**src/rtl/load_store_unit.sv**
```systemverilog
// load_store_unit: single-outstanding RISC-V load/store unit in front of a
// 64-bit synchronous data memory (read data arrives one cycle after the
// address). Sub-doubleword stores use a read-modify-write sequence.
// Optional build macro: LSU_MISALIGN_TRAP_EN. When it is defined, misaligned
// H/W/D accesses complete immediately with Misaligned=1. When it is not
// defined, the offending low address bits are dropped instead.
module load_store_unit (
  input  logic        Clk,
  input  logic        Reset,
  input  logic        Req,
  input  logic        IsStore,
  input  logic [2:0]  Funct3,
  input  logic [63:0] Addr,
  input  logic [63:0] StoreData,
  output logic        Ready,
  output logic        Done,
  output logic [63:0] LoadData,
  output logic        Misaligned,
  output logic [63:0] MemRaddress,
  output logic [63:0] MemWaddress,
  output logic [63:0] MemDatain,
  input  logic [63:0] MemDataout,
  output logic        MemWr
);

  localparam logic [2:0] IDLE = 3'd0;
  localparam logic [2:0] RD   = 3'd1;
  localparam logic [2:0] CAP  = 3'd2;
  localparam logic [2:0] WR   = 3'd3;
  localparam logic [2:0] DONE = 3'd4;

  logic [2:0]  state_q, state_d;
  logic        isStore_q;
  logic [1:0]  size_q;
  logic        unsigned_q;
  logic [2:0]  lane_q;
  logic [63:0] storeData_q;
  logic [63:0] addr_q;
  logic [63:0] datain_q;
  logic [63:0] loadData_q;

  logic        accept;
  logic [2:0]  alignMask;
  logic [2:0]  reqLane;
  logic        trapHit;
  logic [63:0] shifted;
  logic [63:0] extended;
  logic [7:0]  baseMask;
  logic [7:0]  byteMask;
  logic [63:0] laneMask;
  logic [63:0] merged;

  assign Ready       = (state_q == IDLE) && !Reset;
  assign accept      = Req && Ready;
  assign Done        = (state_q == DONE) && !Reset;
  assign MemWr       = (state_q == WR) && !Reset;
  assign MemRaddress = addr_q;
  assign MemWaddress = addr_q;
  assign MemDatain   = datain_q;
  assign LoadData    = loadData_q;

  // Low address bits that must be zero for the requested width (load 111 counts as D).
  always_comb begin
    case (Funct3[1:0])
      2'd0:    alignMask = 3'b000;
      2'd1:    alignMask = 3'b001;
      2'd2:    alignMask = 3'b011;
      default: alignMask = 3'b111;
    endcase
  end

  assign reqLane = Addr[2:0] & ~alignMask;

`ifdef LSU_MISALIGN_TRAP_EN
  logic misaligned_q;

  assign trapHit    = |(Addr[2:0] & alignMask);
  assign Misaligned = misaligned_q;

  // Misalignment flag is captured at accept and held through the completion pulse.
  always_ff @(posedge Clk) begin
    if (Reset) misaligned_q <= 1'b0;
    else if (accept) misaligned_q <= trapHit;
  end
`else
  assign trapHit    = 1'b0;
  assign Misaligned = 1'b0;
`endif

  // Sequencing: loads RD->CAP->DONE, partial stores add WR, D stores skip the read.
  always_comb begin
    state_d = state_q;
    case (state_q)
      IDLE: begin
        if (accept) begin
          if (trapHit) state_d = DONE;
          else if (IsStore && (Funct3[1:0] == 2'b11)) state_d = WR;
          else state_d = RD;
        end
      end
      RD:      state_d = CAP;
      CAP:     state_d = isStore_q ? WR : DONE;
      WR:      state_d = DONE;
      DONE:    state_d = IDLE;
      default: state_d = IDLE;
    endcase
  end

  // Right-justify the addressed lane of the read doubleword and extend it.
  always_comb begin
    shifted = MemDataout >> {lane_q, 3'b000};
    case (size_q)
      2'd0:    extended = unsigned_q ? {56'd0, shifted[7:0]}  : {{56{shifted[7]}}, shifted[7:0]};
      2'd1:    extended = unsigned_q ? {48'd0, shifted[15:0]} : {{48{shifted[15]}}, shifted[15:0]};
      2'd2:    extended = unsigned_q ? {32'd0, shifted[31:0]} : {{32{shifted[31]}}, shifted[31:0]};
      default: extended = shifted;
    endcase
  end

  // Overlay the store bytes onto the read doubleword, keeping the other lanes.
  always_comb begin
    case (size_q)
      2'd0:    baseMask = 8'h01;
      2'd1:    baseMask = 8'h03;
      2'd2:    baseMask = 8'h0F;
      default: baseMask = 8'hFF;
    endcase
    byteMask = baseMask << lane_q;
    laneMask = '0;
    for (int i = 0; i < 8; i++) laneMask[i*8 +: 8] = {8{byteMask[i]}};
    merged = (MemDataout & ~laneMask) | ((storeData_q << {lane_q, 3'b000}) & laneMask);
  end

  // State register; a reset abandons whatever access is in flight.
  always_ff @(posedge Clk) begin
    if (Reset) state_q <= IDLE;
    else state_q <= state_d;
  end

  // Request capture at accept, then load result or merged write data in CAP.
  always_ff @(posedge Clk) begin
    if (Reset) begin
      isStore_q   <= 1'b0;
      size_q      <= 2'd0;
      unsigned_q  <= 1'b0;
      lane_q      <= 3'd0;
      storeData_q <= '0;
      addr_q      <= '0;
      datain_q    <= '0;
      loadData_q  <= '0;
    end else if (accept) begin
      isStore_q   <= IsStore;
      size_q      <= Funct3[1:0];
      unsigned_q  <= !IsStore && Funct3[2];
      lane_q      <= reqLane;
      storeData_q <= StoreData;
      addr_q      <= {Addr[63:3], 3'b000};
      datain_q    <= StoreData;
      loadData_q  <= '0;
    end else if (state_q == CAP) begin
      if (isStore_q) datain_q <= merged;
      else loadData_q <= extended;
    end
  end

endmodule

```
**config.mk**
```make
export PLATFORM = ihp-sg13g2
export DESIGN_NAME = load_store_unit
export DESIGN_NICKNAME = d
export VERILOG_FILES = /design/src/rtl/load_store_unit.sv
export SDC_FILE = /design/constraint.sdc
export NUM_CORES = 1
export LEC_CHECK = 0
export ABC_CLOCK_PERIOD_IN_PS = 3400
export BUFFER_PORTS_ARGS = -buffer_cell sg13g2_buf_2
export CAP_MARGIN = 20
export CORE_AREA = 18 18 246 249
export DETAILED_ROUTE_END_ITERATION = 12
export DIE_AREA = 0 0 264 267
export PLACE_DENSITY = 0.84
export SYNTH_ARGS = -nofsm -noshare
export SYNTH_HDL_FRONTEND = slang
export SYNTH_SLANG_ARGS = --single-unit
```
**constraint.sdc**
```tcl
create_clock -name Clk -period 3.4 [get_ports Clk]
set_input_delay 0.17 -clock Clk [delete_from_list [all_inputs] [get_ports Clk]]
set_output_delay 0.17 -clock Clk [all_outputs]
set_load 0.005 [all_outputs]
```
; ---- Yosys cells after proc, flatten, opt, wreduce, memory -nomap -nowiden
; Cells that the tools add are included.
[totals]
latch_bits = 0
mem_count = 0
output_inout_bits = 260
input_bits = 199
wordCells = 58
register_bits = 263
rom_bits = 0
mem_bits_rw = 0
[op_classes]
eq_ne = 10
bitwise_logic = 7
n_mux = 13
add_sub_neg = 0
n_reduce_logical = 16
magnitude_cmp = 0
shift = 3
div_mod_pow = 0
multipliers = 0
[ops]
columns = cell, n
row1 = 2-to-1 mux 64 bit, 6
row2 = case mux 64 bit (3 select lines), 1
row3 = AND 64 bit, 2
row4 = inverter 64 bit, 1
row5 = OR 64 bit, 1
row6 = << shifter 64 x 6 -> 64 bit, 1
row7 = right shift 64 x 6 -> 64 bit, 1
row8 = case mux 8 bit (3 select lines), 1
row9 = case mux 3 bit (4 select lines), 1
row10 = case mux 3 bit (3 select lines), 1
row11 = << shifter 8 x 3 -> 8 bit, 1
row12 = equality test 2 bit (second input constant), 3
row13 = equality test 3 x 2 -> 1 bit (second input constant), 2
row14 = logical AND 1 bit, 6
row15 = 2-to-1 mux 3 bit, 2
row16 = equality test 2 x 1 -> 1 bit (second input constant), 2
row17 = logical NOT 2 bit, 2
row18 = AND reduction 2 bit, 2
row19 = nonzero test 2 bit, 2
row20 = AND 3 bit, 1
row21 = equality test 3 x 1 -> 1 bit (second input constant), 1
row22 = equality test 3 bit (second input constant), 1
row23 = logical NOT 3 bit, 1
row24 = inverter 3 bit, 1
row25 = other kinds (5), 6

; ---- Depth between registers and ports, before layout
; Gate-level depths: netlist (run 1).
[logic_depth]
ltp_word = 9
ltp_mapped = 10
depth_no_buf = 5

; ---- Least setup slack after synthesis (run 1)
; OpenSTA, ideal clock, no wires.
[synth_timing]
kind = reg2reg
startpoint = register lane_q[1]
endpoint = register loadData_q[32], in the netlist LoadData[32]
slack_ns = 2.133
required_time_ns = 3.277
n_path_buf = 3
arrival_time_ns = 1.144
path_stages_with_launch = 9
path_cell_list = dfrbpq_1 -> buf_16 -> mux2_1 -> mux4_1 -> and3_2 -> nor4_2 -> buf_8 -> buf_16 -> a21oi_2
[synth_via]
elab_chain_cells = 3
[synth_rtl]
columns = item, line_no
row1 = from (decl), 36  ; logic [2:0] lane_q;
row2 = from (signal assigned), 155  ; lane_q <= reqLane;
row3 = right shift 64 x 6 -> 64 bit (*), 111  ; shifted = MemDataout >> {lane_q, 3'b000};
row4 = 2-to-1 mux 64 bit (on tied branches), "115, 113, 114"
row5 = case mux 64 bit (3 select lines) (*), 112  ; case (size_q)
row6 = to (signal assigned), 162  ; else loadData_q <= extended;
row7 = to (decl), 40  ; logic [63:0] loadData_q;
; Every way passes the cells marked *; elsewhere a longest branch is shown, timed or not.
; A chain may end at the register's enable or synchronous reset.

; ---- Final worst setup path (run 1)
[layout_timing]
startpoint = register lane_q[1]
endpoint = register datain_q[50], in the netlist MemDatain[50]
[layout_via]
elab_chain_cells = 7
[layout_rtl]
columns = item, line_no
row1 = branches (longest 3 deep; another with << shifter 64 x 6 -> 64 bit), --
row2 = OR 64 bit (*), 131  ; merged = (MemDataout & ~laneMask) | ((storeData_q << {lane_q, 3'b000}) & laneMask);
row3 = 2-to-1 mux 64 bit (*), 161  ; if (isStore_q) datain_q <= merged;
row4 = 2-to-1 mux 64 bit (*), 160  ; end else if (state_q == CAP) begin
row5 = 2-to-1 mux 64 bit (*), 151  ; end else if (accept) begin
row6 = to (signal assigned), 158  ; datain_q <= StoreData;
row7 = to (signal assigned), 161
row8 = to (decl), 39  ; logic [63:0] datain_q;
; Every way passes the cells marked *. The select of a mux whose other input is x is not followed.

==> results.md, run 1 <==
- Die height: 267 um
- Cell-internal power: 6.88 mW
- Initial antenna violation count: 0
- Gr ovfl total: 0
- Final setup fails: 0
- Starting Density: 59.5%
- Syn_area_per_cell: 16.4 sq um
- DIE AREA: 0.0705 sq mm
- Max cap viols: 0
- Post-synthesis compound-gate area fraction: 18.0%
- Mapped cell area: 0.0307 sq mm
- WS Path Type: reg -> reg
- Site row count: 60
- Setup TNS: 0 ns
- Nets@finish: 2781
- PortBufs: 451
- Clock skew: 0.0107 ns
- Clk Latency, worst-skew pair: 0.31 ns
- Reg clk slew, reported paths: 0.03 ns
- Post-Layout Cell Count: 2588
- # diodes: 0
- Final ANT Viol Nets: 0
- Synth-to-Final Area Change: 21.2%
- # DRC: 0
- Post-route total power: 8.63 mW
- Clock power share: 33.3%
- CP Max Fanout: 8
- Sequential group share of total power: 53.3%
- Top Ports: 459
- H-tree Lvls: 3
- DR vias/cell: 6.43
- Synth cell types: 37
- Synth cell count leaders: 282 x nand2_1, 263 x dfrbpq_1, 245 x o21ai_1, 186 x mux2_1, 135 x buf_1
- Pins over their fanout limit: 0
- DRT Wirelength: 89.8 mm
- Max Clk Rate: 406 MHz
- Post-synthesis sequential area ratio: 42.0%
- RSZ-0062 raised after global routing: false
- Post-synth top area cell: dfrbpq_1
- Postcts setup bufs: 0
- Placer Congestion: 0.607
- Pin count of the biggest net entering global routing: 9
- Post-synth top area share: 42.0%
- #FFs+latches synth: 263
- WP data required: 3.59 ns
- DRT Metal2 WL: 43.1 mm
- Routed len/inst: 34.7 um
- Metal4 WL: 8.77 mm
- CTS tree: built
- CP startpoint kind: flop
- Least-Margin Pin Slew: 0.766 ns
- Vias in the first global route: 15900
- Share of cells above drive strength 1: 20.9%
- Largest family of logic cells by synthesized area: compound AO/OA/AOI/OAI gates
- Fillers: 2361
- Flop2flop setup slack: 0.94 ns
- Final hold violations: 0
- Synth area leaders: dfrbpq_1 42%, mux2_1 11%, o21ai_1 7.2%
- Minimum clock period: 2.46 ns
- Post-synthesis mux area share: 14.1%
- Worst min-delay path class: in -> reg
- Core area: 0.0516 sq mm
- Post-synth top flop: dfrbpq_1
- Worst vdd ir: 6610 uV
- Detailed-route via count: 16600
- Iter 0 DRT Violations: 1653
- Maximum root-to-sink buffer count: 3
- Pleak: 1150 nW
- Pwr Density: 232 mW/mm^2
- Max Used Layer: Metal5
- Comb pwr share: 13.4%
- N_taps: 0
- CP endpoint kind: flop
- CTS sink count: 263
- Post-synthesis xor/xnor area fraction: 0%
- Crit path DAT: 2.65 ns
- Max_slew headroom: 69.5%
- DIE WIDTH: 264 um
- Status: completed
- Total Routing Usage GR: 15.9%
- Root Driver: buf_8
- CTS buffer count: 42
- Simple-gate portion of the synthesized area: 12.8%
- Crit share post-route: 72.4%
- Placed cells: 2505
- Cells after Synth: 1870
- Yosys warning count: 1
- First-pass GRT wire length: 127 mm
- Hpwl dp: 73.4 mm
- WHS: 0.0270 ns
- Top-count cell post-synth: nand2_1
- Sw Ratio: 20.3%
- Final Max Slew Viols: 0
- Metal3 WL: 37.5 mm
- Net Sw Power: 1.75 mW
- Initial DRT Pass Iterations: 5
==> cell families after synthesis <==
| logic type | after synthesis |
|---|---|
| AO/OA/AOI/OAI | 552 |
| AND/OR/NAND/NOR | 483 |
| buffers and inverters | 359 |
| flip-flops | 263 |
| multiplexers | 211 |
| other | 2 |
==> registers in the layout, summed over array words and instances (netlist names) <==
signal       count
LoadData        64
isStore_q        1
size_q           2
unsigned_q       1
state_q          3
storeData_q     64
MemRaddress     61
MemDatain       64
lane_q           3
==> cell usage in the layout, fill, tap and decap left out, types with 2 or more instances in the layout <==
| cell type | n |
|---|---|
| nand2_2 | 2 |
| nor4_2 | 2 |
| nand2_1 | 282 |
| dfrbpq_1 | 263 |
| a21oi_1 | 134 |
| tielo | 7 |
| a21oi_2 | 31 |
| nand3b_1 | 9 |
| inv_1 | 58 |
| a221oi_1 | 13 |
| nor3_1 | 17 |
| buf_16 | 40 |
| dlygate4sd3_1 | 33 |
| nand3_1 | 33 |
| a21o_1 | 29 |
| mux4_1 | 25 |
| nor2_1 | 28 |
| o21ai_1 | 245 |
| mux2_1 | 186 |
| buf_2 | 452 |
| and3_1 | 4 |
| nor2_2 | 2 |
| buf_1 | 216 |
| a22oi_1 | 100 |
| or3_1 | 3 |
| or2_1 | 24 |
| nand2b_1 | 16 |
| tiehi | 263 |
| buf_8 | 9 |
| and2_1 | 19 |
| nor2b_1 | 32 |
| nand4_1 | 6 |
==> power groups by stage <==
stage	Combinational, mW	Sequential, mW	Clock [mW]
floorplan	0.777	4.56	0
global placement	1.06	4.62	0
detailed placement	1.09	4.63	0
CTS	1.11	4.60	2.87
global route	1.24	4.62	2.98
finish	1.16	4.60	2.87
==> routing by layer <==
metal / vias to the layer above / track usage, %
Metal3: 1092 / 24.1
Metal5: - / 0
Metal2: 7702 / 39.3
Metal1: 7795 / -
Metal4: 50 / 1.95
==> cell type report <==
| cell class | instances | area [sq um] | area share [%] |
|---|---|---|---|
| flip-flops and latches | 263 | 12900 | 34.6 |
| tie cells | 270 | 1960 | 5.27 |
| clock inverters | 1 | 5.44 | 0.0146 |
| repair buffers | 701 | 6210 | 16.7 |
| clock buffers | 49 | 2030 | 5.45 |
| multi-input cells | 1246 | 13800 | 37.1 |
| inverters | 58 | 318 | 0.854 |
==> critical path, cell delays in order (launching register included) <==
cell	delay [ns]
dfrbpq_1	0.24
buf_1	0.17
buf_1	0.20
buf_1	0.20
buf_1	0.22
buf_1	0.22
buf_1	0.19
buf_1	0.23
mux2_1	0.23
mux4_1	0.20
nand3b_1	0.10
nand3_1	0.07
a21oi_1	0.07
==> stage by stage <==
step / worst slack, ns / util (%) / cell area [sq um]
floorplan: 2.13 / - / 32600
global placement: 1.17 / 67.1 / 34600
detailed placement: 1.06 / 67.1 / 34600
CTS: 1.02 / 71.5 / 36900
global route: 0.812 / 72.1 / 37200
finish: 0.939 / 72.1 / 37200
==> path summary, 6_finish.rpt <==
check / from / cells after the start / end
max: lane_q[1] / 12 / MemDatain[50]
min: Addr[8] / 3 / MemRaddress[8]
max reg2reg: lane_q[1] / 12 / MemDatain[50]
min reg2reg: MemRaddress[9] / 2 / MemRaddress[9]
==> what timing repair did <==
item | 4_1_cts | 5_1_grt
setup endpoints to repair | 0 | 0
resized for setup | 0 | 0
endpoints found under the hold margin | 15 | 18
hold buffers | 15 | 18
(Power assumes the default switching activity.)
==> inputs of run 2 (changes only) <==
- ABC_CLOCK_PERIOD_IN_PS: 3400 -> 2050
- CORE_AREA: 18 18 246 249 -> 18 18 267 270
- DIE_AREA: 0 0 264 267 -> 0 0 285 288
- PLACE_DENSITY: 0.84 -> 0.74
- clock period: 3.4 -> 2.05 ns (I/O delays scaled with it)
==> results.md, run 2 (synthesis results as in run 1) <==
- Status: completed (unchanged)
- Most frequent cells in the layout: 477 x buf_2, 282 x nand2_1, 263 x dfrbpq_1, 263 x tiehi, 245 x o21ai_1 (was 452 x buf_2, 282 x nand2_1, 263 x dfrbpq_1, 263 x tiehi, 245 x o21ai_1)
- Clock skew: 0.0149 ns (was 0.0107 ns)
- Final ANT Viol Nets: 0 (unchanged)
- Die height: 288 um (was 267 um)
- Synth-to-Final Area Change: 27.7% (was 21.2%)
- Worst vdd ir: 27100 uV (was 6610 uV)
- Maximum root-to-sink buffer count: 3 (unchanged)
- First-pass GRT wire length: 133 mm (was 127 mm)
- CTS buffer count: 42 (unchanged)
- Postcts setup bufs: 0 (unchanged)
- Metal4 WL: 7.90 mm (was 8.77 mm)
- WP data required: 2.22 ns (was 3.59 ns)
- CP Max Fanout: 8 (unchanged)
- Min-delay src: MemDataout[60] (was Addr[8])
- Share of cells above drive strength 1: 21.0% (was 20.9%)
- # diodes: 0 (unchanged)
- Fillers: 3184 (was 2361)
- Cell-internal power: 11.5 mW (was 6.88 mW)
- Root Driver: buf_8 (unchanged)
- Setup TNS: 0 ns (unchanged)
- Routed len/inst: 34.2 um (was 34.7 um)
- Pins over their fanout limit: 0 (unchanged)
- CTS sink count: 263 (unchanged)
- Pin count of the biggest net entering global routing: 9 (unchanged)
- Nets@finish: 2913 (was 2781)
- Max_slew headroom: 80.2% (was 69.5%)
- Sw Ratio: 20.1% (was 20.3%)
- Reg clk slew, reported paths: 0.03 ns (about the same)
- DR vias/cell: 6.19 (was 6.43)
- Detailed-route via count: 16800 (was 16600)
- Clock power share: 33.0% (was 33.3%)
- Most common cell after layout, fill and taps aside: buf_2 (unchanged)
- Least-Margin Pin Slew: 0.496 ns (was 0.766 ns)
- N_taps: 0 (unchanged)
- Post-Layout Cell Count: 2720 (was 2588)
- Crit share post-route: 91.0% (was 72.4%)
- Hold EP: LoadData[60] (was MemRaddress[8])
- Max cap viols: 0 (unchanged)
- WS Path Type: reg -> reg (unchanged)
- Placer Congestion: 0.603 (was 0.607)
- Gr ovfl total: 0 (unchanged)
- Final setup fails: 0 (unchanged)
- CP startpoint kind: flop (unchanged)
- Final Max Slew Viols: 0 (unchanged)
- Pwr Density: 369 mW/mm^2 (was 232 mW/mm^2)
- Net Sw Power: 2.91 mW (was 1.75 mW)
- Pleak: 1690 nW (was 1150 nW)
- Slowest Stage Delay on Critical Path: 0.44 ns (was 0.24 ns)
- Starting Density: 49.5% (was 59.5%)
- Placed cells: 2532 (was 2505)
- Reg2reg start: lane_q[1] (unchanged)
- Crit path DAT: 2.04 ns (was 2.65 ns)
- CP endpoint kind: flop (unchanged)
- Max Clk Rate: 536 MHz (was 406 MHz)
- Worst min-delay path class: in -> reg (unchanged)
- Grt Metal2 use: 35.0% (was 39.3%)
- Final hold violations: 0 (unchanged)
- Metal3 WL: 40.3 mm (was 37.5 mm)
- Crit path max-delay family: compound AO/OA/AOI/OAI gates (was buffers and inverters)
- # DRC: 0 (unchanged)
- RSZ-0062 raised after global routing: false (unchanged)
- Flop2flop setup slack: 0.18 ns (was 0.94 ns)
- Vias in the first global route: 16600 (was 15900)
- DIE AREA: 0.0821 sq mm (was 0.0705 sq mm)
- DRT Metal2 WL: 44.7 mm (was 43.1 mm)
- CP max-delay cell: a221oi_1 (was dfrbpq_1)
- Worst r2r path cells: 8 (was 12)
- Comb pwr share: 14.2% (was 13.4%)
- Total Routing Usage GR: 14.3% (was 15.9%)
- End of the worst register-to-register path: MemDatain[53] (was MemDatain[50])
- Minimum clock period: 1.87 ns (was 2.46 ns)
- WP buf/inv: 3 (was 7)
- Iter 0 DRT Violations: 1490 (was 1653)
- Top Ports: 459 (unchanged)
- Worst hold stages: 3 (unchanged)
- PortBufs: 451 (unchanged)
- Core area: 0.0620 sq mm (was 0.0516 sq mm)
- DIE WIDTH: 285 um (was 264 um)
- H-tree Lvls: 3 (unchanged)
- CTS tree: built (unchanged)
- Sequential group share of total power: 52.8% (was 53.3%)
- Initial antenna violation count: 0 (unchanged)
- Site row count: 66 (was 60)
- Busiest layer in global routing: Metal2 (unchanged)
- Crit path cell chain: buf_2, buf_1, a21oi_1, a221oi_1, buf_1, nand3b_1, nand3_1, a21oi_1 (was buf_1, buf_1, buf_1, buf_1, buf_1, buf_1, buf_1, mux2_1, mux4_1, nand3b_1, nand3_1, a21oi_1)
- Initial DRT Pass Iterations: 4 (was 5)
- Hpwl dp: 75.7 mm (was 73.4 mm)
- DRT Wirelength: 93.0 mm (was 89.8 mm)
- Clk Latency, worst-skew pair: 0.33 ns (was 0.31 ns)
- Grt Metal3 use: 22.0% (was 24.1%)
- Global Route Metal4 Usage: 1.79% (was 1.95%)
run 2: worst max-delay path by stage:
stage / slack [ns] / endpoint / startpoint / depth (start not counted)
after floorplan: 0.78 / LoadData[32] / lane_q[1] / 8
after global placement: 0.32 / LoadData[12] / lane_q[1] / 8
after detailed placement: 0.27 / LoadData[12] / lane_q[1] / 8
after CTS: 0.26 / MemDatain[50] / lane_q[1] / 9
after global routing: 0.09 / MemDatain[53] / lane_q[1] / 8
final: 0.18 / MemDatain[53] / lane_q[1] / 8
run 2: through the flow:
step	power [mW]	hold WS (ns)	cell area [sq um]	utilization, %	setup WS, ns
final	14.4	0.0401	39200	63.2	0.184
after detailed placement	9.51	0.265	34900	56.2	0.265
after global placement	9.47	0.263	34900	56.2	0.325
after CTS	14.4	0.00161	39200	63.2	0.263
after global routing	14.8	0.00416	39200	63.2	0.0939
after floorplan	8.86	0.198	32600	-	0.783
run 2: tightest hold or removal path, cell delays in order:
cell and delay [ns]:
buf_2 0.12, nand2_1 0.06, a21oi_2 0.05
run 2: final cells by class:
cell class | count | area [sq um] | share of cell area [%]
tie cells | 270 | 1960 | 5.00
inverters | 58 | 318 | 0.810
flip-flops and latches | 263 | 12900 | 32.9
clock buffers | 49 | 2030 | 5.17
repair buffers | 833 | 8180 | 20.9
clock inverters | 1 | 5.44 | 0.0139
multi-input cells | 1246 | 13800 | 35.2
run 2: power groups by stage:
stage	Clock [mW]	Combinational, mW	Sequential, mW
floorplan	0	1.29	7.57
global placement	0	1.80	7.67
detailed placement	0	1.83	7.68
CTS	4.79	2.01	7.62
global route	4.99	2.21	7.65
finish	4.76	2.06	7.63
run 2: per-layer routing:
metal	vias up	part of all wire (%)
Metal1	8047	-
Metal2	7907	48
Metal3	854	43
Metal4	16	8.5
Metal5	-	0.099
run 2: timing repair:
| action | 4_1_cts | 5_1_grt |
|---|---|---|
| hold endpoints to repair | 180 | 0 |
| hold buffers | 138 | 0 |
| gates resized for setup | 0 | 0 |
==> inputs of run 3 (changes only) <==
- ABC_CLOCK_PERIOD_IN_PS: 2050 -> unset
- CELL_PAD_IN_SITES_DETAIL_PLACEMENT: unset -> 0
- CELL_PAD_IN_SITES_GLOBAL_PLACEMENT: unset -> 1
- CORE_AREA: 18 18 267 270 -> 18 18 300 303
- DIE_AREA: 0 0 285 288 -> 0 0 318 321
- SETUP_SLACK_MARGIN: unset -> 0.4
==> results.md, run 3 (synthesis results as in run 1) <==
- Slowest Stage Delay on Critical Path: 0.22 ns (was 0.44 ns)
- Setup TNS: 0 ns (unchanged)
- Pin count of the biggest net entering global routing: 9 (unchanged)
- # DRC: 0 (unchanged)
- Crit path cell chain: buf_4, buf_4, inv_1, buf_2, buf_1, buf_1, o21ai_1, o21ai_1, nand3_1, a21oi_1 (was buf_2, buf_1, a21oi_1, a221oi_1, buf_1, nand3b_1, nand3_1, a21oi_1)
- Status: completed (unchanged)
- Net Sw Power: 3.01 mW (was 2.91 mW)
- First-pass GRT wire length: 137 mm (was 133 mm)
- Least-Margin Pin Slew: 0.343 ns (was 0.496 ns)
- Share of cells above drive strength 1: 22.9% (was 21.0%)
- Post-Layout Cell Count: 2727 (was 2720)
- Most common cell after layout, fill and taps aside: buf_2 (unchanged)
- Routed len/inst: 35.6 um (was 34.2 um)
- Vias in the first global route: 16700 (was 16600)
- Comb pwr share: 14.0% (was 14.2%)
- # diodes: 0 (unchanged)
- CTS sink count: 263 (unchanged)
- Final setup fails: 0 (unchanged)
- DIE WIDTH: 318 um (was 285 um)
- Nets@finish: 2920 (was 2913)
- Max_slew headroom: 86.3% (was 80.2%)
- DIE AREA: 0.102 sq mm (was 0.0821 sq mm)
- Final Max Slew Viols: 0 (unchanged)
- Pleak: 2770 nW (was 1690 nW)
- DRT Wirelength: 97.2 mm (was 93.0 mm)
- Final hold violations: 0 (unchanged)
- Max cap viols: 0 (unchanged)
- Minimum clock period: 1.58 ns (was 1.87 ns)
- Placer Congestion: 0.581 (was 0.603)
- Clk Latency, worst-skew pair: 0.28 ns (was 0.33 ns)
- DR vias/cell: 5.97 (was 6.19)
- Clock power share: 34.7% (was 33.0%)
- Worst min-delay path class: in -> reg (unchanged)
- Core area: 0.0799 sq mm (was 0.0620 sq mm)
- Placed Area: 0.0351 sq mm (was 0.0349 sq mm)
- PortBufs: 451 (unchanged)
- Sequential group share of total power: 51.3% (was 52.8%)
- WS Path Type: reg -> reg (unchanged)
- Worst vdd ir: 9880 uV (was 27100 uV)
- CTS tree: built (unchanged)
- N_taps: 0 (unchanged)
- Initial DRT Pass Iterations: 5 (was 4)
- CTS buffer count: 42 (unchanged)
- H-tree Lvls: 3 (unchanged)
- Final core occ: 49.5% (was 63.2%)
- Pins over their fanout limit: 0 (unchanged)
- CP Max Fanout: 8 (unchanged)
- Reg clk slew, reported paths: 0.03 ns (about the same)
- CP startpoint kind: flop (unchanged)
- Detailed-route via count: 16300 (was 16800)
- Starting Density: 38.4% (was 49.5%)
- Placed cells: 2544 (was 2532)
- Crit share post-route: 77.2% (was 91.0%)
- Crit path DAT: 1.73 ns (was 2.04 ns)
- Top Ports: 459 (unchanged)
- Root Driver: buf_16 (was buf_8)
- Synth-to-Final Area Change: 28.9% (was 27.7%)
- Total Routing Usage GR: 12.0% (was 14.3%)
- Fin area: 0.0396 sq mm (was 0.0392 sq mm)
- WP data required: 2.20 ns (was 2.22 ns)
- Cell-internal power: 11.9 mW (was 11.5 mW)
- Crit path max-delay family: buffers and inverters (was compound AO/OA/AOI/OAI gates)
- WP buf/inv: 6 (was 3)
- Hpwl dp: 81.1 mm (was 75.7 mm)
- Site row count: 75 (was 66)
- Most frequent cells in the layout: 506 x buf_2, 282 x nand2_1, 263 x tiehi (was 477 x buf_2, 282 x nand2_1, 263 x dfrbpq_1, 263 x tiehi, 245 x o21ai_1)
- CP max-delay cell: buf_2 (was a221oi_1)
- Maximum root-to-sink buffer count: 3 (unchanged)
- Final ANT Viol Nets: 0 (unchanged)
- Clock skew: 0.00904 ns (was 0.0149 ns)
- Gr ovfl total: 0 (unchanged)
- Die height: 321 um (was 288 um)
- Max Clk Rate: 632 MHz (was 536 MHz)
- Pwr Density: 377 mW/mm^2 (was 369 mW/mm^2)
- Iter 0 DRT Violations: 1083 (was 1490)
- CP endpoint kind: flop (unchanged)
- Initial antenna violation count: 0 (unchanged)
- RSZ-0062 raised after global routing: true (was false)
- Sw Ratio: 20.2% (was 20.1%)
## run 3: cell count changes in the layout (fill, tap and decap cells not counted), moves of 2 or more
| cell | previous run | this run |
|---|---|---|
| buf_2 | 477 | 506 |
| buf_1 | 215 | 191 |
| dlygate4sd3_1 | 138 | 122 |
| buf_16 | 40 | 49 |
| buf_4 | 3 | 12 |
| dfrbpq_1 | 263 | 260 |
| dfrbpq_2 | 0 | 3 |
| mux2_1 | 186 | 184 |
| mux2_2 | 0 | 2 |
## run 3: area by class of cell
type | count | area [sq um]
Clock buffer | 49 | 2220
Clock inverter | 1 | 5.44
Fill cell | 4729 | 40300
Inverter | 58 | 318
Multi-Input combinational cell | 1246 | 13800
Sequential cell | 263 | 12900
Tie cell | 270 | 1960
Timing Repair Buffer | 840 | 8360
## run 3: worst paths after layout
check / from / end / slack [ns] / depth (start not counted)
max: lane_q[1] / LoadData[25] / 0.47 / 10
min: StoreData[40] / storeData_q[40] / 0.05 / 3
max reg2reg: lane_q[1] / LoadData[25] / 0.47 / 10
min reg2reg: MemRaddress[7] / MemRaddress[7] / 0.30 / 2
## run 3: what timing repair did
| item | in CTS | in global routing |
|---|---|---|
| gates resized for setup | 28 | 25 |
| hold buffers | 118 | 4 |
| pin swaps | 4 | 6 |
| setup buffers | 6 | 5 |
| endpoints found under the setup margin | 135 | 84 |
| cloned | 0 | 0 |
| endpoints found under the hold margin | 130 | 4 |
## run 3: worst min-delay path: stages
cell and delay (ns):
buf_2 0.06, a22oi_1 0.08, inv_1 0.04
## run 3: through the flow
stage	setup slack, ns	hold slack [ns]	power [mW]
floorplan	0.783	0.198	8.86
global placement	0.207	0.264	9.56
detailed placement	0.168	0.265	9.57
CTS	0.410	0.0000341	14.9
global route	0.395	0.00418	15.3
finish	0.467	0.0456	14.9
## run 3: layer usage
| layer | global-route usage, % | vias up | wire length, um | part of all wire (%) |
|---|---|---|---|---|
| Metal1 | - | 8063 | - | - |
| Metal2 | 29.1 | 7625 | 47900 | 49 |
| Metal3 | 19.3 | 593 | 43300 | 45 |
| Metal4 | 0.800 | 11 | 5820 | 6.0 |
| Metal5 | 0.0565 | - | 200 | 0.21 |
## run 3: power groups by stage
stage | registers [mW] | clock network (mW) | logic (mW)
final | 7.63 | 5.17 | 2.09
after global routing | 7.67 | 5.38 | 2.26
after CTS | 7.63 | 5.20 | 2.05
after detailed placement | 7.69 | 0 | 1.88
after global placement | 7.68 | 0 | 1.87
after floorplan | 7.57 | 0 | 1.29
